`src/rtl/thor2023_stlb_state_ctrl.sv`:
```
// STLB sequencer: reset walk, periodic LRU aging passes and invalidate-all sweeps
// that drive the downstream address/data staging stage.
package thor2023_stlb_pkg;
   typedef enum logic [3:0] {
      ST_RST     = 4'd0,
      ST_RUN     = 4'd1,
      ST_AGE1    = 4'd2,
      ST_AGE2    = 4'd3,
      ST_AGE3    = 4'd4,
      ST_AGE4    = 4'd5,
      ST_INVALL1 = 4'd6,
      ST_INVALL2 = 4'd7,
      ST_INVALL3 = 4'd8,
      ST_INVALL4 = 4'd9
   } tlb_state_t;
endpackage

module thor2023_stlb_state_ctrl
   import thor2023_stlb_pkg::*;
#(
   parameter int ENTRIES     = 1024,
   parameter int LOG_ENTRIES = $clog2(ENTRIES)
) (
   input  logic                   clk,
   input  logic                   rst,
   input  logic                   lookup_active,
   input  logic                   age_tick,
   input  logic                   invall_req,
   output tlb_state_t             state,
   output logic [LOG_ENTRIES-1:0] rcount,
   output logic [LOG_ENTRIES-1:0] inv_count,
   output logic [5:0]             master_count,
   output logic                   busy,
   output logic                   invall_done
);

   localparam logic [LOG_ENTRIES-1:0] ROW_LAST = LOG_ENTRIES'(ENTRIES - 1);
   localparam logic [LOG_ENTRIES-1:0] ROW_ONE  = LOG_ENTRIES'(1);
   localparam logic [LOG_ENTRIES-1:0] ROW_ZERO = LOG_ENTRIES'(0);

   logic age_pend_r;
   logic inv_pend_r;

   // Sequencer FSM with registered indices, age stamp, busy and done pulse
   always_ff @(posedge clk or negedge rst) begin
      if (!rst) begin
         state        <= ST_RST;
         rcount       <= ROW_ZERO;
         inv_count    <= ROW_ZERO;
         master_count <= 6'd0;
         busy         <= 1'b1;
         invall_done  <= 1'b0;
         age_pend_r   <= 1'b0;
         inv_pend_r   <= 1'b0;
      end else begin
         invall_done <= 1'b0;
         // Requests latch here; a sweep start below overrides with a clear
         if (age_tick) begin
            age_pend_r <= 1'b1;
         end else begin
            age_pend_r <= age_pend_r;
         end
         if (invall_req) begin
            inv_pend_r <= 1'b1;
         end else begin
            inv_pend_r <= inv_pend_r;
         end

         case (state)
            ST_RST: begin
               if (rcount == ROW_LAST) begin
                  state  <= ST_RUN;
                  rcount <= ROW_ZERO;
                  busy   <= 1'b0;
               end else begin
                  rcount <= rcount + ROW_ONE;
                  busy   <= 1'b1;
               end
            end
            ST_RUN: begin
               if (lookup_active) begin
                  busy <= 1'b0;
               end else if (inv_pend_r || invall_req) begin
                  state      <= ST_INVALL1;
                  busy       <= 1'b1;
                  inv_pend_r <= 1'b0;
               end else if (age_pend_r || age_tick) begin
                  state      <= ST_AGE1;
                  busy       <= 1'b1;
                  age_pend_r <= 1'b0;
               end else begin
                  busy <= 1'b0;
               end
            end
            ST_AGE1: state <= ST_AGE2;
            ST_AGE2: state <= ST_AGE3;
            ST_AGE3: state <= ST_AGE4;
            ST_AGE4: begin
               if (rcount == ROW_LAST) begin
                  state        <= ST_RUN;
                  rcount       <= ROW_ZERO;
                  busy         <= 1'b0;
                  master_count <= (master_count == 6'd63) ? 6'd63 : master_count + 6'd1;
               end else begin
                  state  <= ST_AGE1;
                  rcount <= rcount + ROW_ONE;
               end
            end
            ST_INVALL1: state <= ST_INVALL2;
            ST_INVALL2: state <= ST_INVALL3;
            ST_INVALL3: state <= ST_INVALL4;
            ST_INVALL4: begin
               if (inv_count == ROW_LAST) begin
                  state        <= ST_RUN;
                  inv_count    <= ROW_ZERO;
                  master_count <= 6'd0;
                  invall_done  <= 1'b1;
                  busy         <= 1'b0;
               end else begin
                  state     <= ST_INVALL1;
                  inv_count <= inv_count + ROW_ONE;
               end
            end
            default: begin
               state     <= ST_RUN;
               rcount    <= ROW_ZERO;
               inv_count <= ROW_ZERO;
               busy      <= 1'b0;
            end
         endcase
      end
   end

endmodule

```
`config.mk`:
```
export PLATFORM = asap7
export DESIGN_NAME = thor2023_stlb_state_ctrl
export DESIGN_NICKNAME = d
export VERILOG_FILES = /design/src/rtl/thor2023_stlb_state_ctrl.sv
export SDC_FILE = /design/constraint.sdc
export NUM_CORES = 1
export LEC_CHECK = 0
export BUFFER_PORTS_ARGS = -buffer_cell BUFx2_ASAP7_75t_R
export CAP_MARGIN = 20
export CORE_MARGIN = 1
export CORE_UTILIZATION = 25
export CORNER = WC
export CTS_BUF_LIST = BUFx4_ASAP7_75t_R
export DETAILED_ROUTE_END_ITERATION = 8
export PLACE_DENSITY_LB_ADDON = 0.12
export SLEW_MARGIN = 20
export SYNTH_ARGS = -nofsm -noshare
export SYNTH_HDL_FRONTEND = slang
export SYNTH_SLANG_ARGS = --single-unit
```
`constraint.sdc`:
```
# times in ps, capacitances in fF
create_clock -name clk -period 830 [get_ports clk]
set_input_delay 124.5 -clock clk [delete_from_list [all_inputs] [get_ports clk]]
set_output_delay 124.5 -clock clk [all_outputs]
set_load 10 [all_outputs]
```
`asap7_excerpts/config.mk`:
```
# Some lines of asap7/config.mk
# The design's config.mk overrides what is set with ?=.
export DONT_USE_CELLS          = *x1p*_ASAP7* *xp*_ASAP7*
export DONT_USE_CELLS          += SDF* ICG*
export MIN_ROUTING_LAYER       ?= M2
export MIN_CLK_ROUTING_LAYER   ?= M4
export MAX_ROUTING_LAYER       ?= M7
```
`asap7_excerpts/tech.lef`:
```
# Some lines of asap7/lef/asap7_tech_1x_201209.lef
LAYER M1
  TYPE ROUTING ;
  DIRECTION VERTICAL ;
  PITCH 0.036 ;
  WIDTH 0.018 ;
END M1
LAYER M2
  TYPE ROUTING ;
  DIRECTION HORIZONTAL ;
  WIDTH 0.018 ;
  PITCH 0.045 0.036 ;
END M2
LAYER M3
  TYPE ROUTING ;
  DIRECTION VERTICAL ;
  PITCH 0.036 ;
  WIDTH 0.018 ;
END M3
LAYER M4
  TYPE ROUTING ;
  DIRECTION HORIZONTAL ;
  PITCH 0.048 ;
  WIDTH 0.024 ;
END M4
LAYER M5
  TYPE ROUTING ;
  DIRECTION VERTICAL ;
  PITCH 0.048 ;
  WIDTH 0.024 ;
END M5
LAYER M6
  TYPE ROUTING ;
  DIRECTION HORIZONTAL ;
  PITCH 0.064 ;
  WIDTH 0.032 ;
END M6
LAYER M7
  TYPE ROUTING ;
  DIRECTION VERTICAL ;
  PITCH 0.064 ;
  WIDTH 0.032 ;
  TYPE ROUTING ;
  DIRECTION VERTICAL ;
END M7
# Some lines of asap7/lef/asap7sc7p5t_28_R_1x_220121a.lef
SITE asap7sc7p5t
  CLASS CORE ;
  SIZE 0.054 BY 0.270 ;
END asap7sc7p5t
```
`asap7_excerpts/setRC.tcl`:
```
# Some lines of asap7/setRC.tcl
# kohm/um and fF/um, for estimates until the routed wires are extracted.
set_layer_rc -layer M2 -resistance 4.62311E-02 -capacitance 1.84542E-01
set_layer_rc -layer M3 -resistance 3.63251E-02 -capacitance 1.53955E-01
set_layer_rc -layer M4 -resistance 2.03083E-02 -capacitance 1.89434E-01
set_layer_rc -layer M5 -resistance 1.93005E-02 -capacitance 1.71593E-01
set_layer_rc -layer M6 -resistance 1.18619E-02 -capacitance 1.76146E-01
set_layer_rc -layer M7 -resistance 1.25311E-02 -capacitance 1.47030E-01
set_wire_rc -signal -resistance 3.23151E-02 -capacitance 1.73323E-01
set_wire_rc -clock -resistance 5.13971E-02 -capacitance 1.44549E-01
```
`asap7_excerpts/cells.lib`:
```
/* Parts of the Liberty data used for synthesis and timing (excerpt, values as in the source). It
   holds, for a selection of cell families, the type with the most total area after synthesis. Some
   cells of the worst setup path after synthesis are included. Some of that path's arcs have their
   delay table, in full. All files have the units and conditions of the first. Other cells,
   attributes and tables are omitted. */
/* asap7/lib/NLDM/asap7sc7p5t_INVBUF_RVT_SS_nldm_220122.lib.gz */
library (asap7sc7p5t_INVBUF_RVT_SS_nldm_211120) {
  delay_model : table_lookup;
  capacitive_load_unit (1,ff);
  leakage_power_unit : "1pW";
  time_unit : "1ps";
  voltage_unit : "1V";
  nom_temperature : 100;
  nom_voltage : 0.63;
  operating_conditions (PVT_0P63V_100C) {
    process : 1;
    temperature : 100;
    voltage : 0.63;
  }
  lu_table_template (delay_template_7x7_x1) {
    variable_1 : input_net_transition;
    variable_2 : total_output_net_capacitance;
  }
  cell (BUFx2_ASAP7_75t_R) {
    area : 0.0729;
    pin (Y) {
      direction : output;
      function : "A";
      timing () {
        related_pin : "A";
        timing_sense : positive_unate;
        timing_type : combinational;
        cell_rise (delay_template_7x7_x1) {
          index_1 ("5, 10, 20, 40, 80, 160, 320");
          index_2 ("1.44, 2.88, 5.76, 11.52, 23.04, 46.08, 92.16");
          values ( \
            "24.4071, 29.7048, 39.3654, 58.0474, 95.0163, 168.819, 316.285", \
            "26.3042, 31.6256, 41.1868, 59.9505, 96.839, 170.67, 318.201", \
            "29.897, 35.1704, 44.8399, 63.53, 100.531, 174.337, 321.807", \
            "36.702, 41.9959, 51.6744, 70.2806, 107.291, 181.112, 328.579", \
            "46.8935, 52.3365, 62.1418, 80.8792, 117.768, 191.583, 339.081", \
            "60.9308, 66.7068, 76.5867, 95.437, 132.318, 205.994, 353.48", \
            "79.8397, 86.3696, 96.8407, 115.442, 152.355, 226.391, 373.977" \
          );
        }
      }
    }
    pin (A) {
      direction : input;
      capacitance : 0.5065;
    }
  }
  cell (INVx1_ASAP7_75t_R) {
    area : 0.04374;
    leakage_power () {
      value : 707.158;
    }
    pin (Y) {
      direction : output;
      function : "!A";
      timing () {
        related_pin : "A";
        timing_sense : negative_unate;
        timing_type : combinational;
        cell_rise (delay_template_7x7_x1) {
          index_1 ("5, 10, 20, 40, 80, 160, 320");
          index_2 ("0.72, 1.44, 2.88, 5.76, 11.52, 23.04, 46.08");
          values ( \
            "9.93603, 14.6233, 23.8787, 42.3144, 79.1168, 152.711, 299.817", \
            "11.7055, 16.4251, 25.6911, 44.1006, 80.8881, 154.471, 301.598", \
            "15.21, 20.0288, 29.3156, 47.7034, 84.4857, 158.116, 305.027", \
            "20.1677, 26.8262, 36.9058, 55.3468, 92.0173, 165.379, 312.396", \
            "26.7299, 36.0015, 49.924, 70.5385, 107.323, 180.453, 327.172", \
            "35.0102, 47.861, 67.3146, 96.2208, 137.845, 211.234, 357.597", \
            "45.5214, 63.2034, 89.6068, 130.32, 188.379, 272.288, 419.513" \
          );
        }
      }
    }
    pin (A) {
      direction : input;
      capacitance : 0.578766;
    }
  }
}
/* asap7/lib/NLDM/asap7sc7p5t_OA_RVT_SS_nldm_211120.lib.gz */
library (asap7sc7p5t_OA_RVT_SS_nldm_211120) {
  cell (OAI21x1_ASAP7_75t_R) {
    area : 0.11664;
    leakage_power () {
      value : 1909.21;
    }
    pin (Y) {
      direction : output;
      function : "(!A1 * !A2) + (!B)";
    }
    pin (A1) {
      direction : input;
      capacitance : 1.02824;
    }
    pin (A2) {
      direction : input;
      capacitance : 0.874367;
    }
    pin (B) {
      direction : input;
      capacitance : 1.16756;
    }
  }
}
/* asap7/lib/NLDM/asap7sc7p5t_SEQ_RVT_SS_nldm_220123.lib */
library (asap7sc7p5t_SEQ_RVT_SS_nldm_220123) {
  cell (DFFASRHQNx1_ASAP7_75t_R) {
    area : 0.37908;
    leakage_power () {
      value : 4004.39;
    }
    pin (QN) {
      direction : output;
      function : "IQN";
    }
    pin (CLK) {
      direction : input;
      capacitance : 0.433982;
    }
    pin (D) {
      direction : input;
      capacitance : 0.527811;
    }
    pin (RESETN) {
      direction : input;
      capacitance : 0.704025;
    }
    pin (SETN) {
      direction : input;
      capacitance : 1.02641;
    }
    ff (IQN,IQNN) {
      clear : "!SETN";
      clocked_on : "CLK";
      next_state : "!D";
      preset : "!RESETN";
    }
  }
}
```
==> After elaboration in Yosys (flattened, before gate mapping) <==
Index checks and enable logic that the tools add are counted.
{ "word_totals": {"output_inout_bits": 32, "regBits": 34, "inputBits": 5, "wordCells": 73} }
{ "op_classes": {"n_bitwise": 1, "mux": 33, "n_addsub": 3, "eq_ne": 17, "reduce_logical": 11} }
{ "ops": {"columns": ["cell", "n"], "rows": [
  ["$pmux 10 s2", 2],
  ["$pmux 4 s10", 1],
  ["$add 10x1->10 const B", 2],
  ["$eq 10x10->1 const B", 2],
  ["$mux 10", 2],
  ["$mux 6", 3],
  ["$mux 1", 17],
  ["$eq 4x3->1 const B", 4],
  ["$mux 4", 4],
  ["$pmux 6 s2", 1],
  ["$reduce_and 3->1", 3],
  ["$reduce_or 9->1", 1],
  ["$eq 4x2->1 const B", 2],
  ["$eq 4x4->1 const B", 2],
  ["$ne 2x2->1 const B", 4],
  ["$reduce_or 8->1", 1],
  ["$add 6x1->6 const B", 1],
  ["$eq 6x6->1 const B", 1],
  ["$reduce_or 6->1", 1],
  ["$pmux 1 s5", 1],
  ["$eq 4x1->1 const B", 1],
  ["$logic_not 4->1", 1],
  ["$mux 3", 1],
  ["$ne 3x3->1 const B", 1],
  ["5 further kinds", 6]
]} }

==> Longest topological paths before layout <==
{ "depth": {"depth_word": 5, "mapped_depth": 7} }

==> Worst setup path before layout <==
OpenSTA, ideal clock, no wires.
{ "synth_timing": {"path_kind": "reg2reg", "from": "register rcount[1]", "to": "register rcount[5]", "path_buffers": 1, "slack_ps": 379.9, "setup_ps": 33.3, "path_stages_with_launch": 7, "arrival_ps": 416.8, "cell_sequence": "DFFASRHQNx1 -> INVx1 -> AND4x1 -> OA21x2 -> AO21x1 -> OA211x2 -> BUFx2"} }
{ "synth_between": {"elab_chain_cells": 3, "word_cells_on_any_way": 4, "classes_between": "1 x add/sub; 1 x eq/ne; 2 x mux"} }
{ "synth_lines": {"columns": ["item", "line", "rtl"], "rows": [
  ["from (decl)", "30", "output logic [LOG_ENTRIES-1:0] rcount,"],
  ["from (signal assigned)", "76", "rcount <= rcount + ROW_ONE;"],
  ["from (signal assigned)", "106", "rcount <= rcount + ROW_ONE;"],
  ["$add 10x1->10 / $eq 10x10->1 (equally long branches)", null, null],
  ["$mux 10 (*)", "71, 99", null],
  ["$pmux 10 s2 (*)", "69", "case (state)"]
]} }
Every way passes the cells marked *; elsewhere a longest branch is shown, timed or not.
A chain may end at the register's enable or synchronous reset.

==> Final worst setup path <==
{ "layout_timing": {"from": "register state[0]", "to": "output port state[0]"} }
{ "layout_lines": {"columns": ["item", "line", "rtl"], "rows": [
  ["from (decl)", "29", "output tlb_state_t state,"],
  ["from (signal assigned)", "47", "state <= ST_RST;"],
  ["from (signal assigned)", "72", "state <= ST_RUN;"],
  ["from (signal assigned)", "84", "state <= ST_INVALL1;"]
]} }
No word-level cell between the ends.

==> Cells and area after synthesis, for the excerpt's cell types <==
{ "synth_cell_usage": {"columns": ["cell_type", "n", "total_area_um2"], "rows": [
  ["DFFASRHQNx1", 34, 12.889],
  ["INVx1", 35, 1.531],
  ["OAI21x1", 13, 1.516],
  ["BUFx2", 12, 0.875],
  ["types not in the excerpt (31)", 123, 12.335],
  ["total", 217, 29.145]
]} }

==> Worst setup path after synthesis, arc by arc <==
OpenSTA, ideal clock, no wires.
{ "synth_launch": {"path_kind": "reg2reg", "launch_clk_at_ps": 0.0} }
{ "synth_arcs": {"columns": ["cell_type", "arc", "edge_in_out", "input_slew_ps", "output_load_fF", "cell_delay_ps", "t_out_ps"], "rows": [
  ["DFFASRHQNx1", "CLK->QN", "rise->fall", 0.0, 2.54, 98.7, 98.7],
  ["INVx1", "A->Y", "fall->rise", 56.6, 11.45, 97.9, 196.7],
  ["AND4x1", "A->Y", "rise->rise", 167.4, 1.70, 82.1, 278.7],
  ["OA21x2", "B->Y", "rise->rise", 39.7, 2.75, 45.4, 324.1],
  ["AO21x1", "A2->Y", "rise->rise", 29.2, 0.36, 29.2, 353.3],
  ["OA211x2", "B->Y", "rise->rise", 16.5, 0.51, 37.8, 391.1],
  ["BUFx2", "A->Y", "rise->rise", 17.8, 0.53, 25.8, 416.8]
]} }
{ "synth_path_end": {"arrival_ps": 416.8, "required_ps": 796.7, "slack_ps": 379.9} }

==> flow_summary_export.csv <==
group,metric,value,unit
clock_tree,hold_buffers,0,
grt,grtUsageTotal,4.53,%
layout,finalCoreUtilization,30.8,%
clock_tree,ctsResizeCount,0,
die,num_rows,39,
logic_synthesis,synth_compound_area_share,17.0,%
logic_synthesis,yosysSeqAreaShare,44.2,%
die,fp.coreArea,113,µm²
logic_synthesis,synth_comb_area_leader,"simple AND/OR/NAND/NOR gates",
clock_tree,clock-sinks,34,
timing,worst_hold_slack,46.0,ps
power,powerDensity,4810,mW/mm²
worst_setup_path,critical_path.max_fanout,12,
power,clockPowerShare,13.7,%
worst_setup_path,crit_required,706,ps
clock_tree,cts_tree,"built",
die,fp.dieH,12.8,µm
worst_setup_path,r2r_cells,5,
timing,finalSetupTns,0,ps
power,ir_drop,1090,µV
clock_tree,htree_levels,2,
worst_setup_path,reg2reg_from,"state[3]",
die,io_pins,37,
die,die_width,12.8,µm
timing,rsz0062_at_grt,"no",
timing,worst_pin_slew,166,ps
clock_tree,clk_latency,80,ps
timing,setup_violations,0,
logic_synthesis,ys_types,35,
timing,drv_slew,0,
die,dieArea,164,µm²
timing,hold_violations,0,
routing,drt-total-wl,605,µm
logic_synthesis,synth-simple-area-share,25.8,%
layout,seqCellArea,12.9,µm²
routing,ant_nets,0,
clock_tree,root_buffer,"BUFx4",
timing,fin_crit_sh,59.1,%
grt,grt_pass1_wl,945,µm
routing,via_per_inst,5.83,
worst_setup_path,cp-start-kind,"register",
clock_tree,cts_buffers,5,
grt,grt_pass1_vias,1941,
die,start_util,25.8,%
timing,fin_ws,340,ps
logic_synthesis,synthAdderAreaFrac,0,%
logic_synthesis,syn_area,29.1,µm²
routing,avgRoutedWirePerCell,1.69,µm
routing,wl_m2,265,µm
logic_synthesis,postSynthAreaPerCell,0.134,µm²
placement,gp_congestion,0.546,
logic_synthesis,syn_inst,217,
power,p_int,0.0852,mW
timing,layout_min_cycle_time,490,ps
worst_setup_path,crit_path_end_kind,"output pin",
clock_tree,clk_pin_slew,35,ps
power,netSwitchingFraction,49.1,%
clock_tree,postCtsSetupBuffers,0,
grt,gr-total-overflow,0,
placement,portBuffers,36,
logic_synthesis,synth-xor-area-share,2.25,%
routing,drc,0,
min_path,hold_path_class,"input pin to asynchronous set/reset pin",
power,comb_power_share,55.0,%
timing,slew-limit-headroom,48.1,%
routing,dr_wl_m4,35,µm
placement,hpwl,465,µm
logic_synthesis,ys_seq_elements,34,
outcome,outcome,"complete, no violations",
timing,fmax,2040,MHz
layout,layout.nets,283,
layout,drive_gt1_share,33.0,%
layout,multi_input_area,13.1,µm²
worst_setup_path,r2r-end,"inv_count[6]",
routing,drtIter0Drc,20,
placement,pre_cts_slack,378,ps
routing,via_count,2083,
power,switching_power,0.0824,mW
worst_setup_path,rrSetupSlack,377,ps
power,power,0.168,mW
routing,drt_first_pass_iters,3,
timing,clock_skew,6.10,ps
power,power_frac_seq,31.2,%
layout,syn2layout_area_growth,19.8,%
grt,grt_max_degree,23,
layout,fillers,577,
power,p_leak,358,nW
job,max-cap-violations,0,
clock_tree,cts_buffer_depth,2,
logic_synthesis,yosys_warnings,1,
worst_setup_path,path_class,"register to output pin",
routing,wl_m3,284,µm
layout,n_antenna_cell,0,
worst_setup_path,critical_path_arrival,366,ps
[layer usage]
metal | part of all wire (%) | track usage [%] | up-vias
M1 | - | - | 813
M6 | 0 | 0 | 0
M2 | 44 | 10.6 | 1168
M7 | 0 | 0 | -
M4 | 5.8 | 1.75 | 26
M3 | 47 | 8.62 | 76
M5 | 3.1 | 1.30 | 0
[cells by family (layout without fill, tap and decap cells)]
logic type | Yosys count | after routing
compound gates | 44 | 44
buf+inv | 54 | 83
xor+xnor | 4 | 4
simple gates | 80 | 80
other cells | 1 | 34
flops | 34 | 34
[metrics by stage]
stage / cells / cell area, µm²
after floorplan: 250 / 30.6
after global placement: 349 / 34.2
after detailed placement: 349 / 34.2
after CTS: 357 / 34.9
after global routing: 357 / 34.9
final: 357 / 34.9
[power by group through the flow]
stage	registers, mW	clock network [mW]	logic [mW]
after floorplan	0.0476	0	0.0890
after global placement	0.0535	0	0.0927
after detailed placement	0.0531	0	0.0928
after CTS	0.0525	0.0238	0.0929
after global routing	0.0536	0.0251	0.0963
final	0.0524	0.0231	0.0924
[flip-flops by register name, summed over array words and instances, names as in the netlist]
signal        count
busy              1
inv_pend_r        1
invall_done       1
rcount           10
age_pend_r        1
inv_count        10
master_count      6
state             4
[critical path, stage by stage (launching register included)]
cell and delay (ps):
DFFASRHQNx1 150, INVx2 59, BUFx2 74
[cell usage after synthesis (all sizes together)]
cell type	count	share of area, %
NAND2	9	2.9
AOI211	1	0.60
AO21	6	1.8
DFFASRHQN	34	44
AND4	5	1.9
OR4	5	1.8
AND3	16	4.8
OAI22	1	0.50
INV	38	5.9
AND5	1	0.40
XNOR2	4	2.3
OR5	3	1.3
AOI21	1	0.40
OA21	8	2.8
OR3	15	4.5
AO32	6	2.4
NOR3	1	0.55
AND2	12	3.6
OR2	7	2.1
OAI21	13	5.2
NOR2	6	2.0
BUF	16	4.7
AO221	1	0.50
OA211	7	2.8
TIEHI	1	0.15
[cell usage in the layout, fill, tap and decap left out, types with 2 or more instances in the layout]
| master | n |
|---|---|
| AO21x1 | 6 |
| OR5x2 | 2 |
| OA211x2 | 7 |
| XNOR2x2 | 3 |
| AND4x1 | 3 |
| BUFx4 | 5 |
| NAND2x1 | 8 |
| AND3x1 | 16 |
| DFFASRHQNx1 | 34 |
| AO32x1 | 6 |
| BUFx2 | 37 |
| AND2x2 | 12 |
| OR2x2 | 7 |
| OR3x1 | 15 |
| OR4x1 | 4 |
| AND4x2 | 2 |
| TIEHIx1 | 34 |
| NOR2x1 | 5 |
| OA21x2 | 8 |
| OAI21x1 | 13 |
| INVx1 | 35 |
| INVx2 | 5 |
[cell type report]
| type | count | area share (%) |
|---|---|---|
| sequential | 34 | 36.9 |
| clock inverter | 3 | 0.585 |
| timing repair buffer | 37 | 7.73 |
| tie | 34 | 4.26 |
| clock buffer | 5 | 1.46 |
| inverter | 38 | 4.89 |
| multi-input combinational | 128 | 37.6 |
| tap | 78 | 6.52 |
[worst max path at each step]
stage	slack, ps	startpoint	endpoint
after floorplan	380	rcount[1]	rcount[5]
after detailed placement	378	state[3]	inv_count[6]
after global routing	327	state[3]	state[3]
final	340	state[0]	state[0]
after CTS	339	state[0]	state[0]
after global placement	380	state[3]	inv_count[6]
(Power assumes the default switching activity.)
